**config.mk**
```make
export PLATFORM = asap7
export DESIGN_NAME = if_prefetch_stage
export DESIGN_NICKNAME = d
export VERILOG_FILES = /design/src/rtl/if_prefetch_stage.sv
export SDC_FILE = /design/constraint.sdc
export NUM_CORES = 1
export LEC_CHECK = 0
export BUFFER_PORTS_ARGS = -buffer_cell BUFx2_ASAP7_75t_R
export CAP_MARGIN = 20
export CORE_MARGIN = 1.5
export CORE_UTILIZATION = 45
export CORNER = WC
export DETAILED_ROUTE_END_ITERATION = 12
export PLACE_DENSITY = 0.65
export SLEW_MARGIN = 20
export SYNTH_ARGS = -nofsm -noshare
export SYNTH_HDL_FRONTEND = slang
export SYNTH_SLANG_ARGS = --single-unit
```
**constraint.sdc**
```tcl
# times in ps, capacitances in fF
create_clock -name clk -period 1155 [get_ports clk]
set_input_delay 115.5 -clock clk [delete_from_list [all_inputs] [get_ports clk]]
set_output_delay 115.5 -clock clk [all_outputs]
set_load 1 [all_outputs]
```
**src/rtl/if_prefetch_stage.sv**
```systemverilog
// Instruction-fetch stage: sequential request/grant fetching into a DEPTH-entry prefetch FIFO.
// Redirects flush the FIFO and discard responses for requests issued before the redirect.
module if_prefetch_stage #(
  parameter int                XLEN     = 32,
  parameter int                DEPTH    = 4,
  parameter logic [XLEN-1:0]   RESET_PC = '0,
  parameter logic [XLEN-1:0]   NOP_INST = 32'h0000_0013
) (
  input  logic            clk,
  input  logic            rst_n,
  input  logic            if_valid,
  input  logic            jump2exp,
  input  logic [XLEN-1:0] meh_addr,
  input  logic            ex_is_mret_inst,
  input  logic [XLEN-1:0] mret_addr,
  input  logic            bj_flag,
  input  logic [XLEN-1:0] bj_addr,
  input  logic            pipe_stall,
  output logic            ibus_req,
  output logic [XLEN-1:0] ibus_addr,
  input  logic            ibus_gnt,
  input  logic            ibus_rvalid,
  input  logic [XLEN-1:0] ibus_rdata,
  output logic            if_out_valid,
  output logic [XLEN-1:0] if_pc,
  output logic [XLEN-1:0] if_inst,
  output logic            if_exp_flag,
  output logic            if_inst_addr_misal
);
  localparam int AW = $clog2(DEPTH);
  localparam int CW = AW + 1;
  localparam logic [CW:0] CAP = (CW+1)'(DEPTH);

  typedef enum logic [1:0] {S_FETCH, S_MISAL, S_HALT} state_t;

  state_t            r_state, w_state_nxt;
  logic [XLEN-1:0]   r_fetch_pc;
  logic [CW-1:0]     r_out, r_disc, r_cnt, w_out_nxt;
  logic [AW-1:0]     r_rd, r_wr, r_pcq_rd, r_pcq_wr;

  logic [XLEN-1:0]   r_f_pc   [DEPTH];
  logic [XLEN-1:0]   r_f_inst [DEPTH];
  logic              r_f_exp  [DEPTH];
  logic              r_f_mis  [DEPTH];
  logic [XLEN-1:0]   r_pcq    [DEPTH];

  logic              w_redirect, w_misal_tgt, w_fire, w_push, w_pop;
  logic [XLEN-1:0]   w_target;
  logic              w_wr_en, w_wr_exp;
  logic [AW-1:0]     w_wr_idx;
  logic [XLEN-1:0]   w_wr_pc, w_wr_inst;

  assign w_redirect  = jump2exp | ex_is_mret_inst | bj_flag;
  assign w_target    = jump2exp ? meh_addr : (ex_is_mret_inst ? mret_addr : bj_addr);
  assign w_misal_tgt = |w_target[1:0];

  // Outstanding count includes requests whose responses will be discarded.
  assign ibus_req  = rst_n & (r_state == S_FETCH) & if_valid & ~w_redirect &
                     (({1'b0, r_out} + {1'b0, r_cnt}) < CAP);
  assign ibus_addr = r_fetch_pc;
  assign w_fire    = ibus_req & ibus_gnt;
  assign w_push    = ibus_rvalid & ~w_redirect & (r_disc == '0);
  assign w_pop     = if_out_valid & ~pipe_stall & ~w_redirect;
  assign w_out_nxt = r_out + CW'(w_fire) - CW'(ibus_rvalid);

  always_comb begin
    w_state_nxt = r_state;
    if (w_redirect) begin
      w_state_nxt = w_misal_tgt ? S_MISAL : S_FETCH;
    end else begin
      case (r_state)
        S_FETCH: if (!if_valid) w_state_nxt = S_HALT;
        S_HALT:  if (if_valid)  w_state_nxt = S_FETCH;
        default: w_state_nxt = r_state;
      endcase
    end
  end

  always_ff @(posedge clk) begin
    if (!rst_n) r_state <= S_FETCH;
    else        r_state <= w_state_nxt;
  end

  // Fetch PC, outstanding and discard counters, PC queue pointers.
  always_ff @(posedge clk) begin
    if (!rst_n) begin
      r_fetch_pc <= RESET_PC;
      r_out      <= '0;
      r_disc     <= '0;
      r_pcq_rd   <= '0;
      r_pcq_wr   <= '0;
    end else begin
      r_out <= w_out_nxt;
      if (w_redirect) begin
        r_fetch_pc <= w_target;
        r_disc     <= w_out_nxt;
        r_pcq_rd   <= '0;
        r_pcq_wr   <= '0;
      end else begin
        if (w_fire) begin
          r_fetch_pc <= r_fetch_pc + XLEN'(4);
          r_pcq_wr   <= r_pcq_wr + AW'(1);
        end
        if (ibus_rvalid && r_disc != '0) r_disc <= r_disc - CW'(1);
        if (w_push) r_pcq_rd <= r_pcq_rd + AW'(1);
      end
    end
  end

  always_ff @(posedge clk) begin
    if (w_fire) r_pcq[r_pcq_wr] <= r_fetch_pc;
  end

  // A misaligned redirect writes its exception entry into slot 0 of the flushed FIFO.
  always_comb begin
    w_wr_en   = 1'b0;
    w_wr_idx  = r_wr;
    w_wr_pc   = r_pcq[r_pcq_rd];
    w_wr_inst = ibus_rdata;
    w_wr_exp  = 1'b0;
    if (w_redirect) begin
      w_wr_en   = w_misal_tgt;
      w_wr_idx  = '0;
      w_wr_pc   = w_target;
      w_wr_inst = NOP_INST;
      w_wr_exp  = 1'b1;
    end else if (w_push) begin
      w_wr_en = 1'b1;
    end
  end

  always_ff @(posedge clk) begin
    if (w_wr_en) begin
      r_f_pc[w_wr_idx]   <= w_wr_pc;
      r_f_inst[w_wr_idx] <= w_wr_inst;
      r_f_exp[w_wr_idx]  <= w_wr_exp;
      r_f_mis[w_wr_idx]  <= w_wr_exp;
    end
  end

  always_ff @(posedge clk) begin
    if (!rst_n) begin
      r_rd  <= '0;
      r_wr  <= '0;
      r_cnt <= '0;
    end else if (w_redirect) begin
      r_rd  <= '0;
      r_wr  <= w_misal_tgt ? AW'(1) : '0;
      r_cnt <= w_misal_tgt ? CW'(1) : '0;
    end else begin
      if (w_push) r_wr <= r_wr + AW'(1);
      if (w_pop)  r_rd <= r_rd + AW'(1);
      r_cnt <= r_cnt + CW'(w_push) - CW'(w_pop);
    end
  end

  assign if_out_valid       = (r_cnt != '0);
  assign if_pc              = if_out_valid ? r_f_pc[r_rd]   : '0;
  assign if_inst            = if_out_valid ? r_f_inst[r_rd] : '0;
  assign if_exp_flag        = if_out_valid & r_f_exp[r_rd];
  assign if_inst_addr_misal = if_out_valid & r_f_mis[r_rd];

endmodule

```
# After elaboration in Yosys (flattened, before gate mapping)

Memory sizes are Yosys's and may differ from the RTL's. A register that Yosys moved wholly into a read port is not among the register bits.
Index checks and enable logic that the tools add are counted.
Widths: inputs -> output; s select.

Flip-flop bits (word level): 51
Bits in writable memories: 392
Output and inout bits: 100
Memories: 5

Memory list:

| name     | depth | bits a word | rd ports | clocked after memory_dff | write ports | line | RTL |
|---|---|---|---|---|---|---|---|
| r_f_inst | 4     | 32          | 1        | 1                        | 1           | 42   | `logic [XLEN-1:0] r_f_inst [DEPTH];` |
| r_f_pc   | 4     | 32          | 1        | 1                        | 1           | 41   | `logic [XLEN-1:0] r_f_pc [DEPTH];` |
| r_pcq    | 4     | 32          | 1        | 1                        | 1           | 45   | `logic [XLEN-1:0] r_pcq [DEPTH];` |
| r_f_exp  | 4     | 1           | 1        | 1                        | 1           | 43   | `logic r_f_exp [DEPTH];` |
| r_f_mis  | 4     | 1           | 1        | 1                        | 1           | 44   | `logic r_f_mis [DEPTH];` |

$add $sub $neg: 11
Magnitude comparators: 1
Equality and inequality tests: 3
Multiplexer cells: 37
Bitwise operators: 16
Reduce and logical (&&, ||, !) cells: 12

Operators by type and width:

| cell                  | number |
|---|---|
| $mux 32               | 8 |
| $add 32x3->32 const B | 1 |
| $mux 2                | 16 |
| $and 1x1->1           | 11 |
| $mux 1                | 9 |
| $mux 3                | 3 |
| $reduce_bool 3->1     | 3 |
| $add 2x1->2 const B   | 4 |
| $add 3x1->3           | 2 |
| $ne 3x3->1 const B    | 2 |
| $reduce_bool 2->1     | 3 |
| $sub 3x1->3           | 2 |
| $add 3x3->4           | 1 |
| $lt 4x3->1 const B    | 1 |
| $pmux 2 s2            | 1 |
| $reduce_or 2->1       | 2 |
| $logic_not 3->1       | 1 |
| $not 1->1             | 3 |
| $reduce_and 3->1      | 1 |
| $sub 3x1->3 const B   | 1 |
| $eq 2x2->1 const B    | 1 |
| $logic_not 2->1       | 1 |
| $or 1x1->1            | 2 |
| $logic_and 1x1->1     | 1 |

# Depth between registers and ports, before layout

Gate-level depths: netlist of the first run.

Word-level depth: 9
Mapped depth: 13

# Worst setup path after synthesis of the first run

No wires, ideal clock.

Path kind: input -> register
From: input port bj_flag
To: register r_disc[2]
Setup time: 27.6 ps
Data arrival time: 630.0 ps
Data required time: 1127.4 ps
Path slack: 497.4 ps
Cell stages on the path: 13
Path buffers: 3
Cell sequence: BUFx2 -> OR3x1 -> OR4x1 -> BUFx3 -> OAI21x1 -> NAND2x1 -> AND2x2 -> FAx1 -> XNOR2x2 -> XNOR2x2 -> AND2x2 -> AO32x1 -> BUFx2

Longest elaborated chain between the ends: 8
Elaborated cells between the ends (all ways): 9
Those cells by class: add/sub: 2; mux: 1; bitwise: 5; reduce/logical: 1

Ends and longest elaborated chain:

| what                      | line | RTL |
|---|---|---|
| from (decl)               | 16   | `input logic bj_flag,` |
| $or 1x1->1 *              | 53   | `assign w_redirect = jump2exp \| ex_is_mret_inst \| bj_flag;` |
| $not 1->1                 | 58   | `assign ibus_req = rst_n & (r_state == S_FETCH) & if_valid & ~w_redirect &` |
| $and 1x1->1 (2 in series) | 58   |  |
| $and 1x1->1               | 61   | `assign w_fire = ibus_req & ibus_gnt;` |
| $add 3x1->3               | 64   | `assign w_out_nxt = r_out + CW'(w_fire) - CW'(ibus_rvalid);` |
| $sub 3x1->3               | 64   |  |
| $mux 3                    | 94   | `if (w_redirect) begin` |
| to (signal assigned)      | 96   | `r_disc <= w_out_nxt;` |
| to (signal assigned)      | 104  | `if (ibus_rvalid && r_disc != '0) r_disc <= r_disc - CW'(1);` |
| to (decl)                 | 38   | `logic [CW-1:0] r_out, r_disc, r_cnt, w_out_nxt;` |

Every way passes the cells marked *; elsewhere a longest branch is shown, timed or not.
A chain may end at the register's enable or synchronous reset.

==> impl_metrics.yaml, run 1 <==
cts:
  cts_tree: "built"
  cts_max_level: 1
  post-cts-setup-buffers: 0
  clkTransAtPathRegs_ps: 27
  cts.path.max_buffers: 3
  clk_latency_ps: 142
  cts_made_buffers: 25
  cts_root_buf: "BUFx8"
  ctsResizeCount: 0
  cts_hold_buf: 0
  clkSinkCount: 443
flow_run:
  drv_cap: 0
global_routing:
  grt_pass1_wl_mm: 11.96
  overflow: 0
  grt_start_max_net_pins: 78
  track_usage_pct: 9.945
  grt_pass1_vias: 21088
logic_synthesis:
  yosysTopAreaCell: "DFFHQNx1"
  mappedNetlistArea_sq_um: 336.4
  ys.flop_type: "DFFHQNx1"
  synth_warnings: 1
  async_reset_ff_share_pct: 0
  avgSynthCellArea_sq_um: 0.1249
  synth_seq_cells: 443
  synth_commonest_cells: "DFFHQNx1 (443), NAND2x1 (439), OA21x2 (291)"
  synthTopCellsByArea: "DFFHQNx1 (38%), NAND2x1 (11%), OA21x2 (8.8%)"
  synth_cell_types: 36
  synth_cells: 2694
  syn_nets: 2833
  ys_seq_area_share_pct: 38.40
  yosysMostFrequentCell: "DFFHQNx1"
  synth_top_area_share_pct: 38.40
power_and_ir_drop:
  powerDensity_mw_per_mm2: 2501
  ir_drop_mv: 1.651
  leakagePower_nw: 4707
routing:
  dr.pass1.iters: 4
  drt_iter0_markers: 526
  m3_length_mm: 3.709
  drc: 0
  viasPerCell: 7.911
  ant_nets: 0
  m4WireLength_um: 750
  wirelength_m2_mm: 3.307
  wl_per_cell_um: 2.644
  via_count: 23899
  wirelength_mm: 7.988
setup_path:
  worstPathCellList: "INVx2 -> BUFx2 -> OA211x2 -> OA21x2 -> BUFx2"
  cp_max_fo: 36
  reg2reg_depth: 10
  required_ps: 1040
  cp.arrival_ps: 696
  cpPeakStageDelay_ps: 146
  crit_top_cell: "BUFx2"
  worstSetupPathType: "flip-flop to primary output"
  crit_path_top_delay_cell: "DFFHQNx2"
  endpoint_kind: "primary output"
  critPathLaunchType: "flip-flop"
die:
  start_util_pct: 45.59
  die_area_sq_um: 920.5
  die_x_um: 30.34
  core_area_sq_um: 737.7
  die_y_um: 30.34
  rows: 100
  ios: 237
sta:
  fmax_mhz: 1232
  fin_crit_ps: 811.9
  slew_violations: 0
  setup_viol: 0
  rsz0062_at_grt: "no"
  setup_tns_ps: 0
  finalCritPeriodShare_pct: 70.29
  skew_ps: 16.28
  timing.hold.ws_ps: 12.55
  slew_headroom_pct: 14.94
  final_hold_viol_count: 0
  tightest_slew_ps: 272.2
worst_hold_path:
  holdCritPathClass: "primary input to flip-flop"
  hold_path_depth: 2
placed_design:
  io_buffers: 236
  placed_area_sq_um: 345.5
  dp_hpwl_mm: 5.518
  dpl.cell_count: 2965
  routabilityCongestion: 0.5919
cells_and_area:
  insertedDiodeCount: 0
  nets: 2890
  drive_gt1_share_pct: 39.21
  fill_cells: 3671
  fin_util_pct: 48.72
  stdcell_count: 3021
  area_delta_synth_final_pct: 6.849
  final_cell_area_sq_um: 359.4
run_status:
  status: "complete, no violations"
==> sequential cells by signal (all words and copies together) (netlist names), named ones only <==
signal	flops
ibus_addr	32
r_cnt	3
r_disc	3
r_f_inst	128
r_f_mis	4
r_f_pc	128
r_out	3
r_pcq	128
r_pcq_rd	2
r_pcq_wr	2
r_rd	2
r_state	2
r_wr	2
==> layer usage <==
layer | vias up | part of all wire (%) | GRT usage [%]
M3 | 1378 | 46 | 19.50
M1 | 9207 | - | -
M6 | 0 | 0.088 | 0
M4 | 186 | 9.4 | 2.595
M7 | - | 0 | 0
M2 | 13122 | 41 | 24.73
M5 | 6 | 2.7 | 1.696
==> cell usage in the layout (no fill, tap or decap), types with 30 or more instances in the layout <==
cell type,netlist,final
INVx1,270,265
AOI221x1,34,34
DFFHQNx1,443,440
OA21x2,291,291
AND3x1,55,55
OA211x2,241,241
NAND2x1,439,439
AND2x2,147,147
OR2x2,44,44
OAI22x1,38,38
AO22x1,31,30
AO21x1,194,191
OAI21x1,44,44
BUFx2,232,260
OR3x1,54,54
==> layout make-up <==
class | count | area [sq um] | share of cell area (%)
clock buffers | 40 | 11.46 | 3.189
flip-flops and latches | 443 | 129.2 | 35.96
clock inverters | 6 | 0.5686 | 0.1582
multi-input cells | 1723 | 176.1 | 49.01
repair buffers | 288 | 22.77 | 6.336
well taps | 251 | 7.319 | 2.036
inverters | 270 | 11.91 | 3.314
==> critical path, delay by kind of cell (launching register included) <==
kind | cells | cell delay, ps
compound gates | 2 | 142
buf+inv | 3 | 255
flops | 1 | 146
==> report_power, final <==
group | leakage [nW] | internal [W] | switching (W)
Combinational | 3100 | 0.0000892 | 0.0000702
Sequential | 1350 | 0.000411 | 0.0000282
Clock | 258 | 0.000168 | 0.000128
==> cells by family after synthesis <==
family / share of synthesized area [%]
simple gates: 20.68
flops: 38.40
compound gates: 31.12
fa+ha+maj: 0.1214
buf+inv: 9.250
xor+xnor: 0.4291
==> path summary, 6_finish.rpt <==
check,from,end,slack (ps)
worst max register to register,r_disc[1],r_cnt[2],453
worst min-delay path,ibus_rdata[6],r_f_inst[2][6],13
worst max-delay path,flip-flop,if_pc[26],343
worst min register to register,r_f_inst[1][15],r_f_inst[1][15],80
==> through the flow <==
stage | worst slack [ps] | total power (W)
after global placement | 210.9 | 0.0006106
final | 343.1 | 0.0008991
after floorplan | 497.4 | 0.0005849
after global routing | 308.3 | 0.0009215
after detailed placement | 248.1 | 0.0006137
after CTS | 342.7 | 0.0009006
No activity file was read; power rests on OpenSTA's default activity.
==> run 2, diff against run 1 <==
PLACE_DENSITY = 0.67   (was 0.65)
clock period = 660 ps   (was 1155 ps; I/O delays follow)
==> impl_metrics.yaml, run 2 (synthesis gave the netlist of run 1 again) <==
global_routing:
  grt_pass1_wl_mm: 12.45
  overflow: 0
  grt_pass1_vias: 22123
  grt_start_max_net_pins: 66
  track_usage_pct: 10.40
die:
  start_util_pct: 45.59
  rows: 100
  die_y_um: 30.34
  core_area_sq_um: 737.7
  ios: 237
  die_area_sq_um: 920.5
  die_x_um: 30.34
cts:
  clkTransAtPathRegs_ps: 25
  clk_latency_ps: 146
  cts_tree: "built"
  cts_root_buf: "BUFx8"
  cts.path.max_buffers: 3
  cts_max_level: 1
  clkSinkCount: 443
  cts_made_buffers: 26
power_and_ir_drop:
  powerDensity_mw_per_mm2: 4283
  ir_drop_mv: 3.073
  leakagePower_nw: 4843
cells_and_area:
  drive_gt1_share_pct: 41.41
  area_delta_synth_final_pct: 9.302
  multi_input_area_sq_um: 176.1
  fill_cells: 3733
  reg_top3: "r_f_inst: 128 flops, r_f_pc: 128 flops, r_pcq: 128 flops"
  final_cell_area_sq_um: 367.7
  mostFrequentLayoutCells: "DFFHQNx1 (440), NAND2x1 (439), BUFx2 (351)"
  insertedDiodeCount: 0
  final_common_cell: "DFFHQNx1"
  nets: 2995
  seqCellArea_sq_um: 129.2
sta:
  setup_viol: 0
  fin_crit_ps: 621.7
  slew_headroom_pct: 19.47
  tightest_slew_ps: 257.7
  finalCritPeriodShare_pct: 94.20
  rsz0062_at_grt: "no"
  setup_tns_ps: 0
  fmax_mhz: 1608
  skew_ps: 17.13
  final_hold_viol_count: 0
  slew_violations: 0
setup_path:
  worstPathCellList: "AND3x1 -> INVx3 -> BUFx5 -> OA21x2 -> BUFx2"
  cpPeakStageDelay_ps: 105
  cp_num_buf_inv: 3
  path_delay_family: "buffers and inverters"
  worstSetupPathType: "flip-flop to primary output"
  endpoint_kind: "primary output"
  cp_max_fo: 46
  crit_path_top_delay_cell: "DFFHQNx1"
  critPathLaunchType: "flip-flop"
  required_ps: 594
  cp.arrival_ps: 556
run_status:
  status: "complete, no violations"
routing:
  ant_nets: 0
  drc: 0
  wirelength_mm: 8.335
  drt_iter0_markers: 513
  via_count: 24946
  wl_per_cell_um: 2.665
  viasPerCell: 7.978
  dr.pass1.iters: 4
worst_hold_path:
  holdCritPathClass: "primary input to flip-flop"
placed_design:
  routabilityCongestion: 0.5815
  dp_hpwl_mm: 5.773
  placed_area_sq_um: 348.1
  io_buffers: 236
flow_run:
  drv_cap: 0
==> run 2: cell count changes in the layout (fill, tap and decap cells not counted), moves of 2 or more <==
cell,before,now
BUFx5,6,13
BUFx6f,5,15
BUFx3,7,11
BUFx10,13,2
BUFx4f,7,4
BUFx2,260,351
BUFx16f,22,24
INVx3,5,7
BUFx12f,0,2
INVx5,2,4
==> run 2: final timing paths <==
check / start / end / slack (ps) / cells past startpoint
worst min-delay path: meh_addr[13] / ibus_addr[13] / 2 / 4
worst max-delay path: r_cnt[1] / if_inst[0] / 38 / 5
worst max register to register: r_out[1] / r_disc[2] / 61 / 10
worst min register to register: r_f_inst[0][1] / r_f_inst[0][1] / 80 / 1
==> run 2: area by class of cell <==
type | instances | share of cell area [%]
sequential | 443 | 35.15
timing repair buffer | 392 | 8.371
inverter | 270 | 3.236
tap | 251 | 1.991
multi-input combinational | 1723 | 47.91
clock inverter | 11 | 0.3926
clock buffer | 37 | 2.950
==> run 2: metrics by stage <==
step / hold WS, ps / utilization (%) / worst slack (ps) / cells / total power, W
2_1_floorplan: 78.30 / - / 49.35 / 2694 / 0.001020
3_3_place_gp: 80.06 / 47.19 / 77.41 / 2986 / 0.001069
3_5_place_dp: 80.50 / 47.19 / 67.60 / 2986 / 0.001073
4_1_cts: 0.008576 / 49.72 / 10.44 / 3121 / 0.001575
5_1_grt: 0.6679 / 49.84 / 17.73 / 3127 / 0.001612
6_report: 1.841 / 49.84 / 38.25 / 3127 / 0.001575
==> run 2: tightest hold or removal path: stages <==
cell	delay (ps)
BUFx2	23
INVx1	14
AO21x1	35
AOI221x1	22
==> run 2: what timing repair did <==
| action | in CTS | in global routing |
|---|---|---|
| hold buffers | 87 | 3 |
| resized for setup | 0 | 0 |
| endpoints found under the hold margin | 137 | 3 |
| setup endpoints to repair | 0 | 12 |
| setup buffers | 0 | 1 |
==> run 2: report_power, final <==
part	internal [W]	total, W	switching [W]
Clock	0.000282	0.000513	0.000231
Sequential	0.000719	0.000769	0.0000492
Combinational	0.000161	0.000292	0.000128
Total	0.00116	0.00157	0.000408
==> run 2: metal layers <==
metal	vias to the layer above	part of all wire (%)	wire length (um)	GRT usage [%]
M1	9418	-	-	-
M2	13714	40	3310	25.46
M6	0	0	0	0
M5	2	3.9	328	2.628
M4	251	10	839	2.541
M7	-	0	0	0
M3	1561	46	3855	20.22
==> run 3, diff against run 2 <==
ABC_AREA = 1   (was default)
HOLD_SLACK_MARGIN = 6.0   (was default)
PLACE_DENSITY = 0.65   (was 0.67)
clock period = 650 ps   (was 660 ps; I/O delays follow)
==> impl_metrics.yaml, run 3 <==
run_status:
  status: "complete, no violations"
die:
  die_area_sq_um: 895.6
  rows: 99
  die_y_um: 29.93
  die_x_um: 29.93
  ios: 237
  core_area_sq_um: 718.8
  start_util_pct: 45.39
setup_path:
  timing.rr.start: "r_cnt[1]"
  cp_max_fo: 45
  crit_path_top_delay_cell: "DFFHQNx1"
  critPathLaunchType: "flip-flop"
  worstSetupPathType: "flip-flop to primary output"
  endpoint: "if_pc[31]"
  reg2reg_depth: 10
  required_ps: 585
  cpPeakStageDelay_ps: 116
  worstPathCellList: "AND3x1 -> BUFx5 -> AOI21x1 -> BUFx2"
  cp-startpoint: "r_cnt[1]"
  cp.arrival_ps: 568
  reg2reg_slack_ps: 88
  endpoint_kind: "primary output"
  regToRegEndpoint: "r_disc[1]"
global_routing:
  grt_pass1_wl_mm: 11.91
  track_usage_pct: 10.21
  grt_start_max_net_pins: 79
  overflow: 0
  grt_pass1_vias: 21499
sta:
  rsz0062_at_grt: "yes"
  slew_violations: 0
  fin_crit_ps: 632.6
  timing.hold.ws_ps: 12.97
  finalCritPeriodShare_pct: 97.32
  setup_ws_ps: 17.39
  skew_ps: 16.29
  setup_viol: 0
  final_hold_viol_count: 0
  slew_headroom_pct: 23.29
  fmax_mhz: 1581
  tightest_slew_ps: 245.5
cells_and_area:
  stdcell_count: 3132
  fin_util_pct: 49.83
  final_common_cell: "AO21x1"
  insertedDiodeCount: 0
  area_delta_synth_final_pct: 9.796
  reg_top3: "r_f_inst: 128 flops, r_f_pc: 128 flops, r_pcq: 128 flops"
  nets: 3003
  mostFrequentLayoutCells: "AO21x1 (685), DFFHQNx1 (440), BUFx2 (348)"
  drive_gt1_share_pct: 21.71
logic_synthesis:
  synth_cells: 2664
  yosysTopAreaCell: "DFFHQNx1"
  mappedNetlistArea_sq_um: 326.3
  ys.flop_type: "DFFHQNx1"
  async_reset_ff_share_pct: 0
  synth_cell_types: 31
  synth_commonest_cells: "AO21x1 (685), DFFHQNx1 (443), NAND2x1 (304)"
  avgSynthCellArea_sq_um: 0.1225
  yosysMostFrequentCell: "AO21x1"
  synth_warnings: 1
  synth_top_area_share_pct: 39.59
  syn_nets: 2803
  synth_seq_cells: 443
  ys_seq_area_share_pct: 39.59
  synthTopCellsByArea: "DFFHQNx1 (40%), AO21x1 (18%), NAND2x1 (8.2%)"
routing:
  dr.pass1.iters: 4
  viasPerCell: 7.547
  m3_length_mm: 3.606
  via_count: 23638
  m4WireLength_um: 722
  wl_per_cell_um: 2.511
  wirelength_mm: 7.866
  wirelength_m2_mm: 3.286
  drc: 0
  ant_nets: 0
  drt_iter0_markers: 491
power_and_ir_drop:
  swShare_pct: 26.62
  p_switching_w: 0.0004306
  cellInternalPower_w: 0.001183
  ir_drop_mv: 2.642
  seqPwrFrac_pct: 50.5
  p_clk_share_pct: 29.2
  design_power_total_w: 0.001618
  powerDensity_mw_per_mm2: 4516
  pwr-share-comb_pct: 20.3
  leakagePower_nw: 4520
cts:
  cts.path.max_buffers: 3
  cts_max_level: 1
  clkTransAtPathRegs_ps: 25
  cts_tree: "built"
  cts_root_buf: "BUFx8"
  clk_latency_ps: 143
  cts_made_buffers: 26
  clkSinkCount: 443
placed_design:
  io_buffers: 236
  dpl.cell_count: 2991
  dp_hpwl_mm: 5.348
  place_ws_ps: 53.69
  routabilityCongestion: 0.5623
worst_hold_path:
  holdCritPathClass: "primary input to flip-flop"
flow_run:
  drv_cap: 0
==> run 3: cell count changes in the layout (fill, tap and decap cells not counted), sizes merged, moves of 40 or more <==
cell	previous run	this run
OA21	291	106
OA211	241	2
AOI21	10	152
OR3	54	5
NOR2	14	278
OAI21	44	157
AO21	194	685
NAND2	439	307
INV	279	186
AND2	147	54
OR2	44	4
==> run 3: area by class of cell <==
| class | count | area (sq um) |
|---|---|---|
| clock buffer | 40 | 9.739 |
| timing repair buffer | 387 | 30.68 |
| sequential | 443 | 129.3 |
| tap | 248 | 7.232 |
| fill | 3669 | 360.6 |
| inverter | 178 | 8.004 |
| multi-input combinational | 1828 | 172.6 |
| clock inverter | 8 | 0.7290 |
==> run 3: power groups by stage <==
stage / logic (W) / clock network, W / registers (W)
floorplan: 0.000268 / 0 / 0.000830
global placement: 0.000313 / 0 / 0.000837
detailed placement: 0.000316 / 0 / 0.000837
CTS: 0.000328 / 0.000478 / 0.000817
global route: 0.000346 / 0.000497 / 0.000821
finish: 0.000328 / 0.000473 / 0.000817
==> run 3: cells by family after synthesis <==
family | Yosys count | synth area share (%)
compound gates | 1107 | 33.00
simple gates | 713 | 19.48
flops | 443 | 39.59
buf+inv | 393 | 7.508
xor+xnor | 6 | 0.2949
fa+ha+maj | 2 | 0.1251
==> run 3: worst min path at each step <==
stage | from | to | slack [ps] | cells after the start
3_5_place_dp | ibus_addr[1] | r_pcq[1][1] | 77 | 1
5_1_grt | ibus_rdata[14] | r_f_inst[1][14] | 6 | 4
3_3_place_gp | r_pcq[3][25] | r_pcq[3][25] | 76 | 1
4_1_cts | ibus_rdata[13] | r_f_inst[1][13] | 6 | 4
6_report | pipe_stall | flip-flop | 13 | 4
2_1_floorplan | ibus_addr[0] | r_pcq[1][0] | 74 | 1
==> run 3: repair_timing <==
action,in CTS,in global routing
endpoints found under the hold margin,145,6
hold buffers,83,6
setup endpoints to repair,0,12
setup buffers,0,0
gates resized for setup,0,2
==> run 3: per-stage QoR <==
| step | setup TNS (ps) | area, sq um |
|---|---|---|
| after floorplan | 0 | 326.3 |
| after global placement | 0 | 340.4 |
| after detailed placement | 0 | 340.4 |
| after CTS | 0 | 356.9 |
| after global routing | -15.00 | 358.2 |
| final | 0 | 358.2 |
==> run 3: routing by layer <==
metal  share of wire (%)  vias up  track usage (%)
M1                     -     9203                -
M3                    46     1244            19.81
M5                   3.2        0            2.003
M7                     0        -                0
M6                     0        0                0
M2                    42    13003            25.71
M4                   9.2      188            2.313
==> run 3: worst max-delay path, delay by kind of cell (launching register included) <==
kind	cells	cell delay, ps
AOI/OAI and AO/OA	1	64
DFF	1	116
and+or+nand+nor	1	66
buffers and inverters	2	158
